File: config.mk
export PLATFORM = ihp-sg13g2
export DESIGN_NAME = fifo_rd_stream
export DESIGN_NICKNAME = d
export VERILOG_FILES = /design/src/rtl/fifo_rd_stream_pkg.sv /design/src/rtl/fifo_skid_buf.sv /design/src/rtl/fifo_rd_stream.sv
export SDC_FILE = /design/constraint.sdc
export NUM_CORES = 1
export LEC_CHECK = 0
export BUFFER_PORTS_ARGS = -buffer_cell sg13g2_buf_2
export CELL_PAD_IN_SITES_DETAIL_PLACEMENT = 0
export CELL_PAD_IN_SITES_GLOBAL_PLACEMENT = 1
export CORE_UTILIZATION = 30
export DETAILED_ROUTE_END_ITERATION = 8
export GPL_TIMING_DRIVEN = 0
export PLACE_DENSITY_LB_ADDON = 0.12
export SLEW_MARGIN = 20
export SYNTH_ARGS = -nofsm -noshare
export SYNTH_HDL_FRONTEND = slang
export SYNTH_HIERARCHICAL = 1
export SYNTH_SLANG_ARGS = --single-unit
File: constraint.sdc
create_clock -name r_clk -period 1.4 [get_ports r_clk]
set_input_delay 0.28 -clock r_clk [delete_from_list [all_inputs] [get_ports r_clk]]
set_output_delay 0.28 -clock r_clk [all_outputs]
set_load 0.01 [all_outputs]
File: src/rtl/fifo_rd_stream_pkg.sv
// rtl/fifo_rd_stream_pkg.sv - shared constants, types and helpers for the FIFO read-side stream
package fifo_rd_stream_pkg;

    // Skid buffer depth: one in-flight word plus two stored words of slack
    localparam int SKID_DEPTH = 3;

    // Occupancy counter width (0..3)
    localparam int OCC_WIDTH = 2;

    // Pointer width for the skid buffer slots
    localparam int PTR_WIDTH = 2;

    // Default stream payload width, shared with a write-side counterpart
    localparam int BEAT_DATA_WIDTH = 32;

    typedef logic [PTR_WIDTH-1:0] ptr_t;
    typedef logic [OCC_WIDTH-1:0] occ_t;

    // One stream beat as seen on a valid/ready interface
    typedef struct packed {
        logic                       valid;
        logic [BEAT_DATA_WIDTH-1:0] data;
    } stream_beat_t;

    // Advance a skid pointer, wrapping from the last slot back to slot 0
    function automatic ptr_t ptr_inc(input ptr_t p);
        ptr_t last;
        last = ptr_t'(SKID_DEPTH - 1);
        return (p == last) ? '0 : p + ptr_t'(1);
    endfunction

endpackage

File: src/rtl/fifo_skid_buf.sv
// rtl/fifo_skid_buf.sv - 3-entry register skid buffer with wrapping pointers and occupancy
module fifo_skid_buf
    import fifo_rd_stream_pkg::*;
#(
    parameter int DATA_WIDTH = 32
) (
    input  logic                  clk,
    input  logic                  rst_n,
    input  logic                  wr_en,
    input  logic [DATA_WIDTH-1:0] wr_data,
    input  logic                  rd_en,
    output logic [DATA_WIDTH-1:0] rd_data,
    output logic [OCC_WIDTH-1:0]  occ,
    output logic                  not_empty
);

    logic [DATA_WIDTH-1:0] mem [SKID_DEPTH];
    ptr_t                  wr_ptr;
    ptr_t                  rd_ptr;

    // Slot storage: written only on capture; cleared on reset so the head reads 0
    always_ff @(posedge clk or negedge rst_n) begin
        if (!rst_n) begin
            for (int i = 0; i < SKID_DEPTH; i++) begin
                mem[i] <= '0;
            end
        end else if (wr_en) begin
            mem[wr_ptr] <= wr_data;
        end
    end

    // Write pointer advances on every capture
    always_ff @(posedge clk or negedge rst_n) begin
        if (!rst_n) begin
            wr_ptr <= '0;
        end else if (wr_en) begin
            wr_ptr <= ptr_inc(wr_ptr);
        end
    end

    // Read pointer advances on every accepted beat
    always_ff @(posedge clk or negedge rst_n) begin
        if (!rst_n) begin
            rd_ptr <= '0;
        end else if (rd_en) begin
            rd_ptr <= ptr_inc(rd_ptr);
        end
    end

    // Occupancy: +1 on capture, -1 on drain, unchanged when both happen together
    always_ff @(posedge clk or negedge rst_n) begin
        if (!rst_n) begin
            occ <= '0;
        end else begin
            case ({wr_en, rd_en})
                2'b10:   occ <= occ + occ_t'(1);
                2'b01:   occ <= occ - occ_t'(1);
                default: occ <= occ;
            endcase
        end
    end

    // Head of buffer comes straight from a register, never bypassed from wr_data
    always_comb begin
        rd_data   = mem[rd_ptr];
        not_empty = (occ != '0);
    end

endmodule

File: src/rtl/fifo_rd_stream.sv
// rtl/fifo_rd_stream.sv - FIFO read-side consumer presenting popped words as a valid/ready stream
module fifo_rd_stream
    import fifo_rd_stream_pkg::*;
#(
    parameter int DATA_WIDTH = 32,
    parameter int CNT_WIDTH  = 16
) (
    input  logic                  r_clk,
    input  logic                  rst_n,
    input  logic                  r_empty,
    input  logic [DATA_WIDTH-1:0] r_data,
    output logic                  r_pop,
    input  logic                  pop_en,
    output logic                  m_valid,
    input  logic                  m_ready,
    output logic [DATA_WIDTH-1:0] m_data,
    output logic [CNT_WIDTH-1:0]  beat_cnt,
    output logic                  busy
);

    logic                 inflight;
    logic                 pop_req;
    logic                 pop_accept;
    logic                 drain;
    logic [OCC_WIDTH-1:0] occ;
    logic                 buf_not_empty;
    logic [OCC_WIDTH:0]   committed;

    // Pop decision uses only registered state plus r_empty and pop_en, so m_ready
    // never reaches r_pop combinationally. A pop is allowed while the words
    // already committed (stored + in flight) leave a free slot for it.
    always_comb begin
        committed  = {1'b0, occ} + {{OCC_WIDTH{1'b0}}, inflight};
        pop_req    = pop_en & ~r_empty & (committed <= (OCC_WIDTH+1)'(SKID_DEPTH - 1));
        pop_accept = pop_req & ~r_empty;
        r_pop      = pop_req & rst_n;
        drain      = m_valid & m_ready;
    end

    // A word is in flight for exactly one cycle after an accepted pop
    always_ff @(posedge r_clk or negedge rst_n) begin
        if (!rst_n) begin
            inflight <= 1'b0;
        end else begin
            inflight <= pop_accept;
        end
    end

    // Delivered-beat counter, wrapping naturally at its width
    always_ff @(posedge r_clk or negedge rst_n) begin
        if (!rst_n) begin
            beat_cnt <= '0;
        end else if (drain) begin
            beat_cnt <= beat_cnt + CNT_WIDTH'(1);
        end
    end

    fifo_skid_buf #(
        .DATA_WIDTH (DATA_WIDTH)
    ) u_skid (
        .clk        (r_clk),
        .rst_n      (rst_n),
        .wr_en      (inflight),
        .wr_data    (r_data),
        .rd_en      (drain),
        .rd_data    (m_data),
        .occ        (occ),
        .not_empty  (buf_not_empty)
    );

    // Stream valid and activity status derived from registered state only
    always_comb begin
        m_valid = buf_not_empty;
        busy    = buf_not_empty | inflight;
    end

endmodule

==> results of run 1 <==
## worst register-to-register path, stage by stage, from the launching register on
cell	delay, ps
dfrbpq_1	180
buf_4	120
nor2b_2	130
nand2_2	170
buf_8	140
buf_1	240
mux2_1	190
## cell type report
| type | count | area, um^2 |
|---|---|---|
| clock inverters | 9 | 49.0 |
| inverters | 1 | 5.44 |
| repair buffers | 152 | 1750 |
| flip-flops and latches | 119 | 5830 |
| plain buffers | 22 | 550 |
| fillers | 1913 | 18600 |
| clock buffers | 49 | 1500 |
| multi-input cells | 287 | 3710 |
## path summary, 6_finish.rpt
kind                                                    to  slack [ps]  cells after the start
worst max-delay path                            m_data[16]        -180                      9
worst min-delay path                    inflight$_DFF_PN0_         110                      3
worst max register to register  u_skid/mem[60]$_DFFE_PN0P_         110                      6
worst min register to register    beat_cnt[15]$_DFFE_PN0P_         280                      1
max in group asynchronous       u_skid/mem[75]$_DFFE_PN0P_         480                      4
min in group asynchronous          beat_cnt[9]$_DFFE_PN0P_         310                      2
## per-stage QoR
stage               total power, mW  instances  TNS (ps)
floorplan                      9.53        433         0
global placement               11.0        520    -79700
detailed placement             11.1        564     -6510
CTS                            16.8        635     -4640
global route                   17.7        639     -7270
finish                         16.8        639     -4080
## flip-flops by register name, summed over array words and instances (netlist names)
| signal | cells |
|---|---|
| u_skid/occ | 2 |
| beat_cnt | 16 |
| u_skid/wr_ptr | 2 |
| u_skid/mem | 96 |
| inflight | 1 |
| u_skid/rd_ptr | 2 |
## kinds of logic (layout without fill, tap and decap cells)
group / after synthesis / count (layout) / share of synthesized area, %
AO/OA/AOI/OAI: 68 / 68 / 6.31
XOR/XNOR: 19 / 19 / 2.81
buffers and inverters: 27 / 233 / 4.22
flip-flops: 119 / 119 / 59.5
multiplexers: 97 / 97 / 18.0
AND/OR/NAND/NOR: 103 / 103 / 9.15
## cell usage after synthesis (2+ instances only)
master	instances	area share, %
buf_4	3	0.44
xnor2_1	16	2.4
nand4_1	5	0.56
nand3_1	4	0.37
buf_8	4	0.96
buf_2	10	0.93
a21oi_1	32	3.0
or2_1	2	0.19
nand2_1	39	2.9
nor2b_2	3	0.39
o21ai_1	35	3.2
and2_1	6	0.56
mux2_2	3	0.61
nor2_1	3	0.22
nand2b_1	3	0.28
mux2_1	94	17
xor2_1	3	0.44
nor2b_1	34	3.1
dfrbpq_1	119	59
buf_1	6	0.44
buf_16	3	1.4
## power by group
part	internal [mW]	switching [mW]
registers	6.73	0.605
clock network	3.40	1.32
logic	2.86	1.92
## per-layer routing
metal / vias up / track usage (%) / wire (um) / part of all wire (%)
Metal1: 2004 / - / - / -
Metal2: 1814 / 15.4 / 11700 / 54
Metal3: 8 / 10.9 / 9940 / 46
Metal4: 0 / 0.00949 / 61 / 0.28
Metal5: - / 0 / 0 / 0
## what timing repair did
action | CTS | global route
pin swaps | 12 | 4
setup buffers | 16 | 7
endpoints found under the setup margin | 72 | 40
resized for setup | 101 | 23
==> metrics.yaml, run 1 <==
status:
  status: "finished with violations"
  failed_checks: "fanout limit, setup timing"
setup_path:
  crit_start: "u_skid/rd_ptr[0]$_DFFE_PN0P_"
  worstPathMaxFanout: 8
  r2r-start: "inflight$_DFF_PN0_"
  path_cells: "buf_8 -> buf_8 -> nor2b_2 -> buf_8 -> buf_16 -> buf_16 -> nand2_2 -> o21ai_1 -> buf_2"
  cp_slowest_cell: "dfrbpq_2"
  slowest_delay_ps: 190
  crit_buf_inv: 6
  crit_required_ps: 1120
  cp_top_family: "buffers and inverters"
  path_class: "flop to output pin"
  worstSetupStartpointType: "flop"
  worstPathArrival_ps: 1300
  crit_top_cell: "buf_8"
  crit_path_end_kind: "output pin"
clocking:
  cts_root_buf: "buf_8"
  cts_buffers: 49
  cts_max_level: 5
  clkLatencyLatePin_ps: 370
  cts_hold_buf: 0
  cts_max_path_buffers: 3
  cts_tree: "built"
  cts.sinks: 119
  clk_pin_slew_ps: 20
floorplan:
  io_pins: 88
  core_um2: 32000
  die_area_um2: 46500
  rows: 47
  start_util_pct: 30.6
  die_w_um: 216
  well_tap_count: 0
  die_y_um: 216
synth:
  syn_nets: 470
  avgSynthCellArea_um2: 22.6
  ys_ff_latch: 119
  synthDistinctLibCells: 27
  synth_warnings: 4
  syn_inst: 433
  synth_ff_type: "dfrbpq_1"
  synth_area_um2: 9800
  yosysSeqAreaShare_pct: 59.5
placement:
  post-dp-hpwl_mm: 15.9
  dp_slack_ps: -284
  gp_congestion: 0.484
  port_buffers: 87
  placed_area_um2: 10900
cells_and_area:
  syn_to_final_growth_pct: 36.8
  drive_above_1_share_pct: 36.5
  layout_common_cells: "dfrbpq_1 (117), buf_2 (96), mux2_1 (94)"
  layout_commonest_cell: "dfrbpq_1"
  final_nets: 669
  final_util_pct: 41.9
  fin_area_um2: 13400
  insertedDiodeCount: 0
timing:
  fmax_mhz: 634
  period_share_pct: 113
  setup_slack_ps: -177
  slew_violations: 0
  worstMarginPinSlew_ps: 339
  period_needed_ps: 1580
  whs_ps: 112
  finalHoldViolations: 0
  max_slew_margin_pct: 86.5
  skew_ps: 4.31
  setup_viol: 32
  drv_fanout: 1
  rsz0062_at_grt: "yes"
drt:
  routed-via-count: 3826
  drt_iter0_drc: 160
  via_per_inst: 5.99
  totalWireLength_mm: 21.7
  wire_per_inst_um: 34.0
  antenna_left: 0
  first_pass_iters: 4
  drc: 0
worst_hold_path:
  worstHoldPathType: "primary input to flop"
  hp-start: "r_empty"
global_route:
  antenna_found_initial: 0
  gr-usage-all-layers_pct: 6.48
  gr-total-overflow: 0
  grt_pass1_wl_mm: 33.1
  grt_max_degree: 17
  grt_pass1_vias: 4506
power_and_ir_drop:
  p_leak_nw: 1280
  p_per_area_nw_per_um2: 1260
  ir_worst_vdd_v: 0.0114
job:
  drv_cap: 0
Power figures use the tool's default switching activity.
==> run 2: changes to the inputs <==
- clock period: 1.4 -> 1.28 ns (I/O delays scaled with it)
==> run 2 against run 1 <==
The flow still finishes with violations (fanout limit, setup timing). Sequential cell count unchanged. Die area is the same. Via count increased by 0.94%. Global-route usage is essentially flat. Non-clock buffer count up 8. Register-to-register slack got worse by 30 ps. Clock power is 9.5% higher. Wire length is 1.0% higher. Final cell count is 1.3% higher. Clock skew is 0.60 ps lower. Power rose by 9.6%. Combinational power grew 10%. Largest cell class unchanged.
==> metrics.yaml, run 2 (synthesis gave the netlist of run 1 again) <==
global_route:
  grt_pass1_vias: 4509  # +0.067%
  gr-total-overflow: 0  # unchanged
  antenna_found_initial: 0  # unchanged
  grt_pass1_wl_mm: 33.2  # +0.39%
  gr-usage-all-layers_pct: 6.51  # +0.029 points
  grt_max_degree: 17  # unchanged
status:
  failed_checks: "fanout limit, setup timing"
  status: "finished with violations"
power_and_ir_drop:
  power.total_mw: 18.5  # +9.6%
  ir_worst_vdd_v: 0.0125  # +9.2%
  p_per_area_nw_per_um2: 1370  # +9.1%
  p_leak_nw: 1280  # -0.31%
clocking:
  cts_buffers: 49  # unchanged
  cts_max_path_buffers: 3  # unchanged
  clk_pin_slew_ps: 20  # about the same
  cts_tree: "built"
  cts_root_buf: "buf_8"
  cts.sinks: 119  # unchanged
  cts_hold_buf: 0  # unchanged
  cts_max_level: 5  # unchanged
  clkLatencyLatePin_ps: 370  # about the same
floorplan:
  rows: 47  # unchanged
  core_um2: 32000  # unchanged
  die_y_um: 216  # unchanged
  die_area_um2: 46500  # unchanged
  io_pins: 88  # unchanged
  well_tap_count: 0  # unchanged
  die_w_um: 216  # unchanged
  start_util_pct: 30.6  # unchanged
worst_hold_path:
  worstHoldPathType: "primary input to flop"
drt:
  routed-via-count: 3862  # +0.94%
  via_per_inst: 5.97  # -0.31%
  totalWireLength_mm: 21.9  # +1.0%
  drc: 0  # unchanged
  wire_per_inst_um: 33.9  # -0.21%
  metal3_length_mm: 10.0  # +0.61%
  wl_metal2_mm: 11.8  # +1.2%
  wl_metal4_um: 91  # +49%
  top_layer: "Metal4"
  first_pass_iters: 4  # unchanged
  antenna_left: 0  # unchanged
  drt_iter0_drc: 152  # -5.0%
timing:
  fmax_mhz: 645
  period_share_pct: 121
  drv_fanout: 1  # unchanged
  finalHoldViolations: 0  # unchanged
  skew_ps: 3.71  # -0.595 ps
  period_needed_ps: 1550
  slew_violations: 0  # unchanged
  worstMarginPinSlew_ps: 335  # -4.47 ps
  setup_viol: 32  # unchanged
  whs_ps: 97.1  # -14.9 ps
  max_slew_margin_pct: 86.7  # +0.18 points
  setup_slack_ps: -269  # -92.2 ps
  setup_tns_ps: -7200  # -3120 ps
  rsz0062_at_grt: "yes"
job:
  drv_cap: 0  # unchanged
cells_and_area:
  final_util_pct: 42.1  # +0.20 points
  reg_top3: "u_skid/mem (96), beat_cnt (16)"
  drive_above_1_share_pct: 36.6  # +0.17 points
  fill_cells: 1913  # unchanged
  seqCellArea_um2: 5840  # about the same
  syn_to_final_growth_pct: 37.4
  regMostFlops: "u_skid/mem"
  layout_commonest_cell: "dfrbpq_1"
  layout_common_cells: "dfrbpq_1 (115), buf_2 (98), mux2_1 (94)"
  fin_area_um2: 13500  # +0.49%
  multi_input_area_um2: 3710  # unchanged
  stdcell_count: 647  # +1.3%
  largest_register_ffs: 96  # unchanged
  final_nets: 677  # +1.2%
  insertedDiodeCount: 0  # unchanged
setup_path:
  r2r_setup_slack_ps: 80  # -30 ps
  crit_required_ps: 1020  # -100 ps
  path_class: "flop to output pin"
  worstPathArrival_ps: 1290  # about the same
  worstSetupStartpointType: "flop"
  worstPathMaxFanout: 8  # unchanged
  crit_path_end_kind: "output pin"
placement:
  place_inst: 564  # unchanged
  dp_slack_ps: -380  # -96.0 ps
  gp_congestion: 0.484  # unchanged
  port_buffers: 87  # unchanged
  placed_area_um2: 10900  # unchanged
  post-dp-hpwl_mm: 15.9  # unchanged
-- run 2: worst max-delay path, cell delays in order, from the launching register on --
cell and delay (ps):
dfrbpq_2 190, buf_8 80, buf_8 70, nor2b_2 100, buf_8 110, buf_16 70, buf_16 70, nand2_2 40
o21ai_1 60, buf_2 120
-- run 2: layout make-up --
| cell class | count | share of cell area [%] |
|---|---|---|
| plain buffers | 22 | 4.08 |
| clock buffers | 49 | 11.2 |
| clock inverters | 9 | 0.364 |
| inverters | 1 | 0.0404 |
| multi-input cells | 287 | 27.5 |
| flip-flops and latches | 119 | 43.3 |
| repair buffers | 160 | 13.5 |
-- run 2: final timing paths --
kind,startpoint,end,cells after the start
min in group asynchronous,rst_n,beat_cnt[9]$_DFFE_PN0P_,2
min reg2reg,beat_cnt[15]$_DFFE_PN0P_,beat_cnt[15]$_DFFE_PN0P_,1
max in group asynchronous,rst_n,u_skid/mem[75]$_DFFE_PN0P_,4
max,u_skid/rd_ptr[0]$_DFFE_PN0P_,m_data[16],9
min,r_data[17],u_skid/mem[17]$_DFFE_PN0P_,2
max reg2reg,u_skid/wr_ptr[0]$_DFFE_PN0P_,u_skid/mem[13]$_DFFE_PN0P_,5
-- run 2: routing by layer --
layer | up-vias | track usage (%)
Metal3 | 12 | 10.9
Metal2 | 1832 | 15.5
Metal5 | - | 0
Metal1 | 2018 | -
Metal4 | 0 | 0.00949
-- run 2: report_power, final --
group / total (mW) / switching (mW) / internal (mW)
sequential: 8.03 / 0.665 / 7.37
clock: 5.17 / 1.45 / 3.72
combinational: 5.26 / 2.11 / 3.15
-- run 2: what timing repair did --
| item | CTS | global route |
|---|---|---|
| setup buffers | 18 | 14 |
| endpoints found under the hold margin | 0 | 0 |
| gates resized for setup | 106 | 25 |
| setup endpoints to repair | 98 | 52 |
| pin swaps | 14 | 7 |
==> run 3: changes to the inputs <==
--- a/config.mk
+++ b/config.mk
@@ -9,4 +9,5 @@
 export CELL_PAD_IN_SITES_DETAIL_PLACEMENT = 0
 export CELL_PAD_IN_SITES_GLOBAL_PLACEMENT = 1
+export CORE_MARGIN = 22
 export CORE_UTILIZATION = 30
 export DETAILED_ROUTE_END_ITERATION = 8
==> constraint.sdc (replaced) <==
create_clock -name r_clk -period 1.28 [get_ports r_clk]
set_input_delay 0.064 -clock r_clk [delete_from_list [all_inputs] [get_ports r_clk]]
set_output_delay 0.064 -clock r_clk [all_outputs]
set_load 0.01 [all_outputs]
==> run 3 against run 2 <==
The run still ends with fanout limit, setup timing unresolved. Highest routed layer unchanged. Wire length increased by 0.46%. Sequential cell count unchanged. Combinational power fell by 1%. Utilization grew 1.5 points. Hold slack lost 12 ps. Sequential share of layout area shrank 1.6 points.
==> metrics.yaml, run 3 (synthesis gave the netlist of run 1 again) <==
status:
  status: "finished with violations"
  failed_checks: "fanout limit, setup timing"
power_and_ir_drop:
  clock_power_share_pct: 28.2  # +0.2 points
  p_int_mw: 14.2  # -0.22%
  seq_power_share_pct: 43.5  # about the same
  switchingPower_mw: 4.20  # -0.78%
  comb_power_share_pct: 28.3  # -0.2 points
  p_leak_nw: 1270  # -0.77%
  swShare_pct: 22.8  # -0.099 points
  p_per_area_nw_per_um2: 1320  # -3.9%
  ir_worst_vdd_v: 0.0107  # -14%
floorplan:
  well_tap_count: 0  # unchanged
  die_w_um: 225  # +4.2%
  io_pins: 88  # unchanged
  start_util_pct: 30.6  # -0.082 points
  core_um2: 32100  # +0.27%
  die_area_um2: 50500  # +8.5%
  die_y_um: 225  # +4.2%
  rows: 47  # unchanged
cells_and_area:
  final_util_pct: 43.6  # +1.5 points
  drive_above_1_share_pct: 33.6  # -3.1 points
  largest_register_ffs: 96  # unchanged
  fill_cells: 1859  # -2.8%
  final_nets: 712  # +5.2%
  stdcell_count: 682  # +5.4%
  layout_commonest_cell: "dfrbpq_1"
  reg_top3: "u_skid/mem (96), beat_cnt (16)"
  syn_to_final_growth_pct: 42.6
  regMostFlops: "u_skid/mem"
  fin_area_um2: 14000  # +3.7%
  layout_common_cells: "dfrbpq_1 (117), buf_2 (101), mux2_1 (94)"
  seqCellArea_um2: 5830  # about the same
  multi_input_area_um2: 3670  # -1.0%
  insertedDiodeCount: 0  # unchanged
setup_path:
  ff2ff_path_depth: 7  # +2
  worstSetupStartpointType: "flop"
  timing.rr.end: "u_skid/mem[84]$_DFFE_PN0P_"
  crit_required_ps: 1220  # +200 ps
  r2r_setup_slack_ps: 90  # about the same
  path_class: "flop to output pin"
  worstPathMaxFanout: 8  # unchanged
  worstPathArrival_ps: 1270  # -20 ps
  crit_path_end_kind: "output pin"
  r2r-start: "inflight$_DFF_PN0_"
timing:
  setup_viol: 27  # -16%
  drv_fanout: 1  # unchanged
  setup_slack_ps: -55.1  # +214 ps
  max_slew_margin_pct: 89.2  # +2.6 points
  finalHoldViolations: 0  # unchanged
  period_needed_ps: 1340  # -214 ps
  fmax_mhz: 749  # +16%
  rsz0062_at_grt: "yes"
  worstMarginPinSlew_ps: 271  # -64.2 ps
  skew_ps: 2.49  # -1.23 ps
  period_share_pct: 104  # -17 points
  slew_violations: 0  # unchanged
placement:
  placed_area_um2: 10900  # unchanged
  post-dp-hpwl_mm: 16.3  # +2.2%
  place_inst: 564  # unchanged
  port_buffers: 87  # unchanged
  gp_congestion: 0.516  # +6.6%
clocking:
  cts_max_path_buffers: 3  # unchanged
  cts_buffers: 49  # unchanged
  cts_root_buf: "buf_8"
  cts.sinks: 119  # unchanged
  cts_max_level: 5  # unchanged
  cts_tree: "built"
  clk_pin_slew_ps: 20  # about the same
  clkLatencyLatePin_ps: 370  # about the same
drt:
  via_per_inst: 5.70  # -4.5%
  antenna_left: 0  # unchanged
  wl_metal2_mm: 11.8  # unchanged
  routed-via-count: 3886  # +0.62%
  first_pass_iters: 4  # unchanged
  wl_metal4_um: 35  # -62%
  drt_iter0_drc: 113  # -26%
  totalWireLength_mm: 22.0  # +0.46%
  metal3_length_mm: 10.2  # +1.6%
  wire_per_inst_um: 32.3  # -4.7%
  drc: 0  # unchanged
global_route:
  gr-usage-all-layers_pct: 6.01  # -0.50 points
  gr-total-overflow: 0  # unchanged
  grt_pass1_vias: 4570  # +1.4%
  grt_max_degree: 17  # unchanged
  antenna_found_initial: 0  # unchanged
  grt_pass1_wl_mm: 33.7  # +1.5%
job:
  drv_cap: 0  # unchanged
worst_hold_path:
  worstHoldPathType: "primary input to asynchronous set/reset pin"
## run 3: changes by cell type in the layout (fill, tap and decap cells not counted), moves of 3 or more
cell	before	now
dlygate4sd3_1	0	35
nand2_1	8	13
nand2_2	32	27
a21oi_1	26	29
a21oi_2	6	3
buf_1	45	42
buf_2	98	101
## run 3: per-stage QoR
stage / setup slack [ps] / total power [mW] / hold WS [ps] / TNS [ps]
2_1_floorplan: 154 / 10.4 / 161 / 0
3_3_place_gp: -594 / 12.0 / 252 / -67400
3_5_place_dp: -189 / 12.2 / 255 / -9150
4_1_cts: -92.7 / 18.5 / 91.7 / -1450
5_1_grt: -159 / 19.3 / 102 / -4020
6_report: -55.1 / 18.4 / 84.9 / -601
## run 3: what timing repair did
item	4_1_cts	5_1_grt
hold buffers	35	0
resized for setup	102	17
pin swaps	12	3
endpoints found under the hold margin	99	0
endpoints found under the setup margin	95	78
setup buffers	13	16
## run 3: area by class of cell
class / count / area share [%]
Sequential cell: 119 / 41.7
Multi-Input combinational cell: 287 / 26.3
Timing Repair Buffer: 194 / 17.0
Clock buffer: 49 / 10.8
Buffer: 23 / 3.83
Clock inverter: 9 / 0.351
Inverter: 1 / 0.0390
## run 3: worst max path at each step
stage                                       endpoint  cells after the start  slack, ps                          from
final                                     m_data[23]                      9        -60  u_skid/rd_ptr[0]$_DFFE_PN0P_
after global routing                      m_data[23]                      9       -160  u_skid/rd_ptr[0]$_DFFE_PN0P_
after CTS                                 m_data[25]                      9        -90  u_skid/rd_ptr[0]$_DFFE_PN0P_
after detailed placement  u_skid/mem[88]$_DFFE_PN0P_                      7       -190            inflight$_DFF_PN0_
after global placement       beat_cnt[4]$_DFFE_PN0P_                      1       -590                         rst_n
after floorplan             beat_cnt[14]$_DFFE_PN0P_                      5        150     u_skid/occ[0]$_DFFE_PN0P_
## run 3: worst max-delay path, stage by stage (launching register included)
cell	delay [ps]
dfrbpq_1	180
buf_8	90
buf_8	70
nor2b_2	90
buf_2	110
buf_8	80
buf_16	80
nand2_2	50
o21ai_1	50
buf_2	120
## run 3: power groups by stage
stage	clock network (mW)	logic, mW	registers (mW)
after floorplan	0	2.62	7.81
after global placement	0	4.07	7.95
after detailed placement	0	4.22	7.97
after CTS	5.25	5.24	8.00
after global routing	5.46	5.73	8.14
final	5.18	5.21	8.00
## run 3: per-layer routing
metal   track usage [%]  part of all wire [%]
Metal3             10.2                    46
Metal4                0                  0.16
Metal2             14.3                    54
Metal5                0                     0
